## config.mk

```make
export PLATFORM = asap7
export DESIGN_NAME = ahb_master_interface
export DESIGN_NICKNAME = d
export VERILOG_FILES = /design/src/rtl/ahb_master_interface.sv
export SDC_FILE = /design/constraint.sdc
export NUM_CORES = 1
export LEC_CHECK = 0
export CAP_MARGIN = 20
export CORE_ASPECT_RATIO = 1.2
export CORE_UTILIZATION = 55
export CORNER = BC
export CTS_BUF_LIST = BUFx4_ASAP7_75t_R BUFx8_ASAP7_75t_R BUFx16f_ASAP7_75t_R
export DETAILED_ROUTE_END_ITERATION = 6
export DONT_BUFFER_PORTS = 1
export HOLD_SLACK_MARGIN = 6.0
export MAX_ROUTING_LAYER = M5
export PLACE_DENSITY_LB_ADDON = 0.1
export SYNTH_ARGS = -nofsm -noshare
export SYNTH_HDL_FRONTEND = slang
export SYNTH_SLANG_ARGS = --single-unit
```

## constraint.sdc

```tcl
# times in ps, capacitances in fF
create_clock -name hclk -period 470 [get_ports hclk]
set_clock_uncertainty 10 [all_clocks]
set_input_delay 94 -clock hclk [delete_from_list [all_inputs] [get_ports hclk]]
set_output_delay 94 -clock hclk [all_outputs]
set_load 2 [all_outputs]
```

## src/rtl/ahb_master_interface.sv

```systemverilog
// AHB-Lite initiator: turns a valid/ready command stream into single NONSEQ
// transfers with an address stage (A) and a data stage (D). On an ERROR
// response, the pending address phase is cancelled for one cycle and then
// reissued. Responses come back one per command, in command order.
`timescale 1ns/1ps
module ahb_master_interface #(
  parameter int ADDR_WIDTH = 3,
  parameter int DATA_WIDTH = 8
) (
  input  logic                  hclk,
  input  logic                  hreset,
  input  logic                  cmd_valid,
  output logic                  cmd_ready,
  input  logic                  cmd_write,
  input  logic [ADDR_WIDTH-1:0] cmd_addr,
  input  logic [2:0]            cmd_size,
  input  logic [DATA_WIDTH-1:0] cmd_wdata,
  output logic                  rsp_valid,
  output logic                  rsp_write,
  output logic [DATA_WIDTH-1:0] rsp_rdata,
  output logic                  rsp_err,
  output logic                  hsel_x,
  output logic [ADDR_WIDTH-1:0] haddr,
  output logic [1:0]            htrans,
  output logic                  hwrite,
  output logic [2:0]            hsize,
  output logic [DATA_WIDTH-1:0] hwdata,
  input  logic                  hready,
  input  logic                  hresp,
  input  logic [DATA_WIDTH-1:0] hrdata
);

  // Address stage
  logic                  r_a_valid;
  logic [ADDR_WIDTH-1:0] r_a_addr;
  logic                  r_a_write;
  logic [2:0]            r_a_size;
  logic [DATA_WIDTH-1:0] r_a_wdata;
  // Data stage
  logic                  r_d_valid;
  logic                  r_d_write;
  logic [DATA_WIDTH-1:0] r_d_wdata;
  // High for the second cycle of a two-cycle ERROR response
  logic                  r_err_cancel;
  // Registered response
  logic                  r_rsp_valid;
  logic                  r_rsp_write;
  logic [DATA_WIDTH-1:0] r_rsp_rdata;
  logic                  r_rsp_err;

  logic w_nonseq;
  logic w_accept;
  logic w_a_done;
  logic w_d_done;

  // The address phase is suppressed while the slave is finishing an ERROR
  assign w_nonseq  = r_a_valid && !r_err_cancel;
  assign w_a_done  = hready && w_nonseq;
  assign w_d_done  = hready && r_d_valid;
  assign cmd_ready = !hreset && !r_err_cancel && (!r_a_valid || hready);
  assign w_accept  = cmd_valid && cmd_ready;

  assign htrans    = w_nonseq ? 2'b10 : 2'b00;
  assign hsel_x    = r_a_valid || r_d_valid;
  assign haddr     = r_a_valid ? r_a_addr  : '0;
  assign hwrite    = r_a_valid ? r_a_write : 1'b0;
  assign hsize     = r_a_valid ? r_a_size  : 3'd0;
  assign hwdata    = (r_d_valid && r_d_write) ? r_d_wdata : '0;

  assign rsp_valid = r_rsp_valid;
  assign rsp_write = r_rsp_write;
  assign rsp_rdata = r_rsp_rdata;
  assign rsp_err   = r_rsp_err;

  // Address stage: load a new command, or empty when its phase completes
  always_ff @(posedge hclk or posedge hreset) begin
    if (hreset) begin
      r_a_valid <= 1'b0;
      r_a_addr  <= '0;
      r_a_write <= 1'b0;
      r_a_size  <= 3'd0;
      r_a_wdata <= '0;
    end else if (w_accept) begin
      r_a_valid <= 1'b1;
      r_a_addr  <= cmd_addr;
      r_a_write <= cmd_write;
      r_a_size  <= cmd_size;
      r_a_wdata <= cmd_wdata;
    end else if (w_a_done) begin
      r_a_valid <= 1'b0;
    end
  end

  // Data stage: take over a completed address phase, or empty on completion
  always_ff @(posedge hclk or posedge hreset) begin
    if (hreset) begin
      r_d_valid <= 1'b0;
      r_d_write <= 1'b0;
      r_d_wdata <= '0;
    end else if (w_a_done) begin
      r_d_valid <= 1'b1;
      r_d_write <= r_a_write;
      r_d_wdata <= r_a_wdata;
    end else if (w_d_done) begin
      r_d_valid <= 1'b0;
    end
  end

  // First ERROR cycle (hresp with hready low) cancels the next address phase
  always_ff @(posedge hclk or posedge hreset) begin
    if (hreset) begin
      r_err_cancel <= 1'b0;
    end else begin
      r_err_cancel <= hresp && !hready;
    end
  end

  // Capture the response when the data phase completes
  always_ff @(posedge hclk or posedge hreset) begin
    if (hreset) begin
      r_rsp_valid <= 1'b0;
      r_rsp_write <= 1'b0;
      r_rsp_rdata <= '0;
      r_rsp_err   <= 1'b0;
    end else begin
      r_rsp_valid <= w_d_done;
      if (w_d_done) begin
        r_rsp_write <= r_d_write;
        r_rsp_rdata <= r_d_write ? '0 : hrdata;
        r_rsp_err   <= hresp;
      end
    end
  end

endmodule

```

## Word-level counts from Yosys, hierarchy flattened

Cells that the tools add are included.

- Reductions and logical operators: 16
- Muxes and demuxes: 10

Operators with widths:

| operator | count |
|---|---|
| $mux W8 | 2 |
| $logic_and A1 B1 Y1 | 8 |
| $mux W3 | 2 |
| $mux W1 | 5 |
| $logic_not A1 Y1 | 4 |
| $reduce_bool A2 Y1 | 2 |
| $logic_or A1 B1 Y1 | 2 |
| $mux W2 | 1 |

- Register bits after elaboration: 38
- Word-level logic and storage cells: 39
- Output and inout port bits: 30
- Input port bits: 28

## Logic depth before layout (Yosys ltp)

Gate-level depths: netlist (run 1).

- Depth after elaboration: 5
- Depth in mapped cells: 5
- Mapped depth without buffers: 3

## Worst setup path after synthesis (run 1)

OpenSTA, ideal clock, no wires.

- Path kind: input to output
- Start: input hreset
- End: output cmd_ready
- Data required time: 366.0 ps
- Setup slack: 196.9 ps
- Data arrival time: 169.1 ps
- Buffers on the path: 0
- Stages on the path: 2
- Cells stage by stage: INVx2 > AND3x1

- Longest elaborated chain between the ends: 3

Ends and longest elaborated chain:

| item | line | RTL |
|---|---|---|
| from (decl) | 11 | `input logic hreset,` |
| $logic_not A1 Y1 (no source line) | -- |  |
| $logic_and A1 B1 Y1 (2 in series) | 60 | `assign cmd_ready = !hreset && !r_err_cancel && (!r_a_valid \|\| hready);` |
| to (decl) | 13 | `output logic cmd_ready,` |

No other way between the ends.

## Final worst setup path (run 1)

- Start: register r_a_valid
- End: output htrans[1]

- Longest elaborated chain between the ends: 2

Ends and longest elaborated chain:

| item | line | RTL |
|---|---|---|
| from (decl) | 34 | `logic r_a_valid;` |
| from (signal assigned) | 78 | `r_a_valid <= 1'b0;` |
| from (signal assigned) | 84 | `r_a_valid <= 1'b1;` |
| from (signal assigned) | 90 | `r_a_valid <= 1'b0;` |
| $logic_and A1 B1 Y1 | 57 | `assign w_nonseq = r_a_valid && !r_err_cancel;` |
| $mux W2 | 63 | `assign htrans = w_nonseq ? 2'b10 : 2'b00;` |
| to (decl) | 24 | `output logic [1:0] htrans,` |

No other way between the ends.

==> results of run 1 <==
[worst register-to-register path, stage delays in order, from the launching register on]
cell and delay (ps):
DFFASRHQNx1 71, INVx1 48, OR3x1 63, AOI21x1 19
[placed cells by master (no fill, tap or decap)]
| cell type | n |
|---|---|
| BUFx8 | 1 |
| OR5x1 | 15 |
| AO21x1 | 10 |
| TIELOx1 | 1 |
| OA21x2 | 16 |
| AND3x1 | 2 |
| OR3x1 | 1 |
| INVx1 | 32 |
| DFFASRHQNx1 | 38 |
| OAI21x1 | 1 |
| TIEHIx1 | 38 |
| AND2x2 | 2 |
| OR2x2 | 2 |
| NOR2x1 | 16 |
| BUFx4 | 6 |
| NAND2x1 | 2 |
| AND4x1 | 17 |
| AND4x2 | 1 |
| INVx2 | 2 |
| AOI21x1 | 10 |
[per-stage QoR]
stage               cells  power, mW  util [%]
floorplan             222     0.3562         -
global placement      261     0.3570     60.26
detailed placement    261     0.3603     60.26
CTS                   269     0.4376     62.03
global route          269     0.4503     62.03
finish                269     0.4344     62.03
[path summary, 6_finish.rpt]
| kind | end | slack, ps | depth (start not counted) |
|---|---|---|---|
| max | htrans[1] | 170 | 2 |
| min | rsp_write | 31 | 1 |
| max reg2reg | r_d_wdata[2] | 245 | 3 |
| min reg2reg | rsp_write | 31 | 1 |
| max in group asynchronous | r_d_wdata[2] | 369 | 1 |
| min in group asynchronous | r_a_addr[2] | 55 | 1 |
[area by class of cell]
| class | instances | area (µm²) |
|---|---|---|
| Multi-Input combinational cell | 95 | 9.579 |
| Tie cell | 39 | 1.706 |
| Fill cell | 287 | 18.14 |
| Clock inverter | 1 | 0.05832 |
| Sequential cell | 38 | 14.41 |
| Clock buffer | 7 | 0.7873 |
| Inverter | 33 | 1.458 |
| Tap cell | 56 | 1.633 |
[registers in the layout, summed over array words and instances, names as in the netlist]
register,flops
rsp_valid,1
r_a_wdata,8
r_a_size,3
r_err_cancel,1
r_a_addr,3
rsp_write,1
rsp_rdata,8
r_d_wdata,8
r_a_valid,1
r_a_write,1
r_d_valid,1
rsp_err,1
r_d_write,1
[power by group]
| group | total [mW] | leakage [nW] | internal (mW) | switching, mW |
|---|---|---|---|---|
| Clock | 0.0789 | 0.641 | 0.0407 | 0.0382 |
| Combinational | 0.133 | 7.01 | 0.0527 | 0.0802 |
| Sequential | 0.223 | 4.51 | 0.181 | 0.0417 |
[metal layers]
metal / vias up / wire length, µm / track usage, % / part of all wire (%)
M1: 638 / - / - / -
M2: 911 / 174 / 16.38 / 37
M3: 105 / 213 / 14.87 / 45
M4: 33 / 51 / 3.675 / 11
M5: 0 / 36 / 3.116 / 7.6
M6: 0 / 0 / - / 0
M7: - / 0 / - / 0
[cells by family (layout without fill, tap and decap cells)]
kind of cell | after synthesis | in the layout
compound gates | 37 | 37
buf+inv | 50 | 41
simple gates | 58 | 58
other cells | 2 | 39
flops | 38 | 38
==> out/qor.txt, run 1 <==
status - complete, no violations
Startpoint Class - flop
RePlAce Congestion - 0.5796
crit-path max FO - 12
post-cts repair resize count - 0
critical path type - flop to output pin
period utilization - 63.90%
Post-DP Area - 28.78 µm²
Die X - 8.384 µm
FF-to-FF Start - r_err_cancel
IO Pins - 58
vias in the first global route - 1638
Initial Utilization - 56.32%
Worst setup startpoint - r_a_valid
Compound-Gate Fraction of Synth Area - 14.09%
Synth Area per Inst - 0.1454 µm²
post-synthesis cell area - 26.90 µm²
crit end category - output pin
setup ws final - 169.6 ps
Hold Buf Count CTS - 0
Fin Hold WS - 30.54 ps
top post-synthesis cells by area - DFFASRHQNx1, OR5x1, AND4x1, OA21x2, INVx1
Syn. warnings - 1
most common cell in the netlist - DFFASRHQNx1
Final nets - 240
fin crit period - 300.4 ps
DRC viols - 0
Die Ht - 9.661 µm
Post-CTS Setup Bufs - 0
Leak Pwr - 12.16 nW
Final HPWL DP - 368.1 µm
xor and xnor area share after synthesis - 0%
Skew-Pair Late Insertion Delay - 41 ps
Slew @ Worst Pin - 122.6 ps
WL final - 475 µm
RSZ-0062 raised after global routing - false
Avg WL per Cell - 1.766 µm
Commonest cells post-synth - DFFASRHQNx1, INVx1, AND4x1
ant diodes - 0
Vias/cell - 6.271
pwr dens - 14660 nW/µm²
Core Area - 47.76 µm²
WP data arrival - 196 ps
Yosys cell types - 21
CTS tree - built
Async SR Flop Fraction - 100.0%
critical path's slowest cell - DFFASRHQNx1
CTS H-tree lvls - 2
share of cells above drive strength 1 - 14.08%
cells after synthesis - 185
GR Overflow Total - 0
adder-cell share of the synthesized area - 0%
CP required - 366 ps
peak supply drop - 2.354 mV
first-pass GRT wire length - 777 µm
hold wc startpoint - rsp_write
pin count of the biggest net entering global routing - 41
Max-Cap Viols - 0
Worst-path clk slew - 17 ps
antenna viol nets, final - 0
DP Worst Slack - 184.6 ps
die area - 81.00 µm²
Final Cell Area - 29.63 µm²
CP bufs+invs - 1
min-delay worst type - flop to flop
area leader, netlist - DFFASRHQNx1
CTS max path bufs - 2
Yosys reg bits - 38
cell family with most CP delay - flip-flops
Seq/Total Area, Yosys - 53.55%
FP Rows - 28
CTS Buf Count - 5
Fin. Hold Viols - 0
area growth from synthesis to layout - 10.14%
DRT Pass-1 Iters - 4
Slew HR - 61.70%
Pins Over Slew Limit - 0
# clock sinks - 38
GRT Overall Usage - 10.06%
CP peak stage delay - 79 ps
Final Setup Violations - 0
root buf cell - BUFx4
f_max - 3.329 GHz
crit-path cells - INVx1 > AND2x2
First DRT Iteration DRCs - 31
simple-gate share of the synthesized area - 21.52%
largest family of logic cells by synthesized area - simple AND/OR/NAND/NOR gates
post-synth top area share - 53.55%
top_reg_cell synth - DFFASRHQNx1
Vias - 1687
Port Buf Inserts - 0
Final TNS setup - 0 ps
Power figures use the tool's default switching activity.
==> run 2: changes to the inputs <==
- ABC_AREA: default -> 1
- clock period: 470 -> 250 ps (I/O delays scaled with it)
==> out/qor.txt, run 2 <==
root buf cell - BUFx4
IO Pins - 58 (unchanged)
Worst setup startpoint - r_a_valid
status - complete, no violations
DRT Pass-1 Iters - 3 (-1)
Final HPWL DP - 367.6 µm (-0.14%)
CTS H-tree lvls - 2 (unchanged)
Sequential Area - 14.41 µm² (unchanged)
RePlAce Congestion - 0.5364 (-7.5%)
critical path type - flop to output pin
crit-path max FO - 16 (+4)
Commonest cells post-synth - INVx1, DFFASRHQNx1, OAI21x1
Post-DP Area - 32.46 µm² (+13%)
Slew HR - 72.23% (+11 points)
FP Rows - 29 (+3.6%)
Sw Ratio - 39.59% (+2.7 points)
CTS max path bufs - 2 (unchanged)
Yosys cell types - 23 (+9.5%)
Core Area - 52.43 µm² (+9.8%)
vias in the first global route - 1863 (+14%)
M2 Usage GRT - 14.27% (-2.1 points)
Sw Pwr - 0.3424 mW (+110%)
part of the power in combinational logic - 35.8% (+5.2 points)
antenna viol nets, final - 0 (unchanged)
First DRT Iteration DRCs - 35 (+13%)
peak supply drop - 4.222 mV (+79%)
post-synthesis cell area - 30.06 µm² (+12%)
CTS tree - built
Worst-path clk slew - 17 ps (about the same)
Seq/Total Area, Yosys - 47.91% (-5.6 points)
die area - 88.36 µm² (+9.1%)
WHS Path Cells - 3 (+2)
Final Cell Area - 36.51 µm² (+23%)
setup ws final - 8.624 ps (-161.0 ps)
fin crit period - 241.4 ps
commonest non-fill, non-tap cells in the layout - INVx1, BUFx2, DFFASRHQNx1, TIEHIx1, OAI21x1
Final TNS setup - 0 ps (unchanged)
RSZ-0062 raised after global routing - false
Leak Pwr - 16.09 nW (+32%)
post-cts repair resize count - 0 (unchanged)
# clock sinks - 38 (unchanged)
Multi-input gate area - 12.01 µm² (+25%)
Synth Area per Inst - 0.1481 µm² (+1.9%)
CTS Buf Count - 5 (unchanged)
pwr dens - 23700 nW/µm² (+62%)
Die Ht - 10.10 µm (+4.5%)
Skew-Pair Late Insertion Delay - 41 ps (about the same)
DRC viols - 0 (unchanged)
cells after synthesis - 203 (+9.7%)
Fill cells - 274 (-4.5%)
first-pass GRT wire length - 829 µm (+6.7%)
period utilization - 96.55%
GR Overflow Total - 0 (unchanged)
area growth from synthesis to layout - 21.44%
Slew @ Worst Pin - 88.86 ps (-33.71 ps)
Startpoint Class - flop
Yosys reg bits - 38 (unchanged)
Vias - 1869 (+11%)
most common cell in the netlist - INVx1
Tot Pwr - 0.8651 mW (+99%)
hold wc startpoint - hrdata[6]
FF-to-FF Start - r_a_valid
DP Worst Slack - 56.69 ps (-127.9 ps)
GRT Overall Usage - 9.837% (-0.22 points)
WL final - 495 µm (+4.2%)
GRT busiest layer - M3
WP data arrival - 181 ps (-15 ps)
FF-to-FF path depth - 5 (+2)
area leader, netlist - DFFASRHQNx1
Max-Cap Viols - 0 (unchanged)
Vias/cell - 5.449 (-13%)
pin count of the biggest net entering global routing - 39 (-4.9%)
top post-synthesis cells by area - DFFASRHQNx1, OAI21x1, NAND3x1, INVx1, NAND2x2
Syn. warnings - 1 (unchanged)
min-delay worst type - input port to flop
Final Setup Violations - 0 (unchanged)
M4 Resource Use GR - 3.346% (-0.33 points)
ant diodes - 0 (unchanged)
Initial Utilization - 57.34% (+1.0 points)
post-synth top area share - 47.91% (-5.6 points)
Async SR Flop Fraction - 100.0% (unchanged)
top_reg_cell synth - DFFASRHQNx1
f_max - 4.143 GHz
Die X - 8.749 µm (+4.4%)
crit end category - output pin
Avg WL per Cell - 1.443 µm (-18%)
commonest non-fill, non-tap cell in the layout - INVx1
share of cells above drive strength 1 - 26.67% (+13 points)
Flop pwr share - 46.7% (-4.5 points)
internal power - 0.5226 mW (+91%)
M3 usage - 15.75% (+0.87 points)
Pins Over Slew Limit - 0 (unchanged)
CP required - 190 ps (-176 ps)
Final nets - 312 (+30%)
Fin. Hold Viols - 0 (unchanged)
Port Buf Inserts - 0 (unchanged)
Clock power frac - 17.4% (-0.8 points)
final core occ - 69.63% (+7.6 points)
## run 2: cell count changes after synthesis, moves of 13 or more
cell,previous run,this run
AND4x1,17,0
NAND3x1,0,15
OAI21x1,1,24
NAND2x1,2,17
OA21x2,16,1
OR5x1,15,0
INVx1,32,45
## run 2: metrics by stage
step	hold slack [ps]	instances
2_1_floorplan	26.97	240
3_3_place_gp	28.01	291
3_5_place_dp	28.31	291
4_1_cts	6.686	340
5_1_grt	6.108	343
6_report	6.980	343
## run 2: cells by family after synthesis
kind of cell / after synthesis / share of synthesized area [%]
AO/OA/AOI/OAI: 36 / 14.60
buffers and inverters: 61 / 11.83
flip-flops: 38 / 47.91
other: 2 / 0.2910
AND/OR/NAND/NOR: 66 / 25.36
## run 2: worst paths after layout
| path | to | slack, ps |
|---|---|---|
| hold / removal | rsp_rdata[6] | 7 |
| hold reg to reg | r_d_wdata[5] | 28 |
| setup / recovery | cmd_ready | 9 |
| max in group asynchronous | r_d_wdata[0] | 197 |
| min in group asynchronous | r_err_cancel | 12 |
| setup reg to reg | r_a_wdata[0] | 49 |
## run 2: worst max-delay path: stages (launching register included)
cell and delay (ps):
DFFASRHQNx1 70, NOR2x2 22, NOR2x2 39
## run 2: layer usage
layer	vias up	wire, µm	share of wire [%]
M1	737	-	-
M2	1007	166	34
M3	92	250	51
M4	33	47	9.5
M5	0	31	6.3
M6	0	0	0
M7	-	0	0
## run 2: what timing repair did
item,in CTS,in global routing
hold buffers,41,3
setup buffers,0,0
hold endpoints to repair,26,3
## run 2: final cells by class
class | count | share of cell area [%]
Clock buffer | 7 | 2.157
Clock inverter | 1 | 0.1597
Inverter | 50 | 6.270
Multi-Input combinational cell | 102 | 32.91
Sequential cell | 38 | 39.46
Tap cell | 58 | 4.633
Tie cell | 39 | 4.673
Timing Repair Buffer | 48 | 9.744
## run 2: power groups by stage
stage | clock network, mW | logic [mW] | registers, mW
floorplan | 0 | 0.290 | 0.397
global placement | 0 | 0.292 | 0.408
detailed placement | 0 | 0.296 | 0.411
CTS | 0.152 | 0.312 | 0.405
global route | 0.158 | 0.328 | 0.410
finish | 0.151 | 0.310 | 0.404
==> run 3: changes to the inputs <==
- CTS_BUF_LIST: BUFx4_ASAP7_75t_R BUFx8_ASAP7_75t_R BUFx16f_ASAP7_75t_R -> default
==> out/qor.txt, run 3 (synthesis gave the netlist of run 2 again) <==
commonest non-fill, non-tap cell in the layout - INVx1
Pins Over Slew Limit - 0 (unchanged)
Initial Utilization - 57.34% (unchanged)
Worst-path clk slew - 25 ps (+8 ps)
Placed Instances - 291 (unchanged)
setup ws final - 10.72 ps (+2.096 ps)
Final Cell Area - 36.00 µm² (-1.4%)
fin crit period - 239.3 ps (-2.096 ps)
period utilization - 95.71% (-0.84 points)
FF-to-FF End - r_a_size[2]
Die Ht - 10.10 µm (unchanged)
vias in the first global route - 1829 (-1.8%)
FF-to-FF Start - r_a_valid
Final HPWL DP - 367.6 µm (unchanged)
Skew-Pair Late Insertion Delay - 39 ps (-2 ps)
Max-Cap Viols - 0 (unchanged)
post-cts repair resize count - 0 (unchanged)
DP Worst Slack - 56.69 ps (unchanged)
Startpoint Class - flop
IO Pins - 58 (unchanged)
ant diodes - 0 (unchanged)
Hold Crit Endpoint - rsp_rdata[6]
critical path's slowest cell - DFFASRHQNx1
Post-DP Area - 32.46 µm² (unchanged)
CP required - 190 ps (about the same)
pwr dens - 23980 nW/µm² (+1.2%)
First DRT Iteration DRCs - 28 (-20%)
crit-path cells - NOR2x2 > NOR2x2
FF-to-FF path depth - 5 (unchanged)
pin count of the biggest net entering global routing - 39 (unchanged)
WP data arrival - 179 ps (-2 ps)
r2r setup slk - 52 ps (+3 ps)
Vias/cell - 5.545 (+1.8%)
DRC viols - 0 (unchanged)
final core occ - 68.66% (-0.97 points)
Die X - 8.749 µm (unchanged)
min-delay worst type - input port to flop
Worst setup startpoint - r_a_valid
CTS max path bufs - 2 (unchanged)
crit end category - output pin
GRT Overall Usage - 9.621% (-0.22 points)
root buf cell - BUFx2
Most common cell on crit path - NOR2x2
Vias - 1863 (-0.32%)
Fin Hold WS - 8.726 ps (+1.746 ps)
Fin. Hold Viols - 0 (unchanged)
Leak Pwr - 15.41 nW (-4.2%)
Fill cells - 281 (+2.6%)
CP peak stage delay - 72 ps (about the same)
peak supply drop - 4.908 mV (+16%)
crit-path max FO - 16 (unchanged)
status - complete, no violations
Slew HR - 72.35% (+0.12 points)
WHS Path Cells - 3 (unchanged)
Final TNS setup - 0 ps (unchanged)
share of cells above drive strength 1 - 24.82% (-1.8 points)
hold wc startpoint - hrdata[6]
GR Overflow Total - 0 (unchanged)
Tot Pwr - 0.8631 mW (-0.23%)
Post-CTS Setup Bufs - 0 (unchanged)
CTS tree - built
first-pass GRT wire length - 818 µm (-1.3%)
Slew @ Worst Pin - 88.48 ps (-0.3855 ps)
Avg WL per Cell - 1.482 µm (+2.7%)
critical path type - flop to output pin
CTS Buf Count - 5 (unchanged)
DRT Pass-1 Iters - 3 (unchanged)
die area - 88.36 µm² (unchanged)
Layout Cells excl Fill - 336 (-2.0%)
commonest non-fill, non-tap cells in the layout - INVx1, BUFx2, DFFASRHQNx1, TIEHIx1, OAI21x1
RSZ-0062 raised after global routing - false
area growth from synthesis to layout - 19.74%
# clock sinks - 38 (unchanged)
Final Setup Violations - 0 (unchanged)
Core Area - 52.43 µm² (unchanged)
antenna viol nets, final - 0 (unchanged)
RePlAce Congestion - 0.5364 (unchanged)
CTS H-tree lvls - 2 (unchanged)
WL final - 498 µm (+0.61%)
FP Rows - 29 (unchanged)
Port Buf Inserts - 0 (unchanged)
Final nets - 305 (-2.2%)
f_max - 4.179 GHz (+0.88%)
run 3: how the worst max path moves through the flow:
| stage | end |
|---|---|
| 5_1_grt | cmd_ready |
| 6_report | cmd_ready |
| 2_1_floorplan | cmd_ready |
| 4_1_cts | cmd_ready |
| 3_3_place_gp | cmd_ready |
| 3_5_place_dp | cmd_ready |
run 3: area by class of cell:
class / instances / area (µm²) / share of cell area, %
Clock buffer: 8 / 0.8456 / 2.349
Inverter: 50 / 2.289 / 6.359
Multi-Input combinational cell: 102 / 12.01 / 33.37
Sequential cell: 38 / 14.41 / 40.02
Tap cell: 58 / 1.691 / 4.698
Tie cell: 39 / 1.706 / 4.739
Timing Repair Buffer: 41 / 3.047 / 8.465
run 3: power by group:
part | switching (mW) | total [mW] | internal, mW
Combinational | 0.198 | 0.309 | 0.111
Clock | 0.0738 | 0.151 | 0.0769
Sequential | 0.0710 | 0.403 | 0.332
run 3: worst max-delay path, delay by kind of cell, from the launching register on:
family           cells  cell delay, ps
and+or+nand+nor      2              61
DFF                  1              72
run 3: routing by layer:
layer  wire, µm  GRT usage [%]  vias up
M3          248          15.45      108
M7            0              -        -
M5           32          3.300        0
M2          163          14.06      998
M6            0              -        0
M4           53          3.346       34
M1            -              -      723
run 3: what timing repair did:
item	CTS	global route
hold buffers	33	4
endpoints found under the hold margin	26	7
setup endpoints to repair	0	0
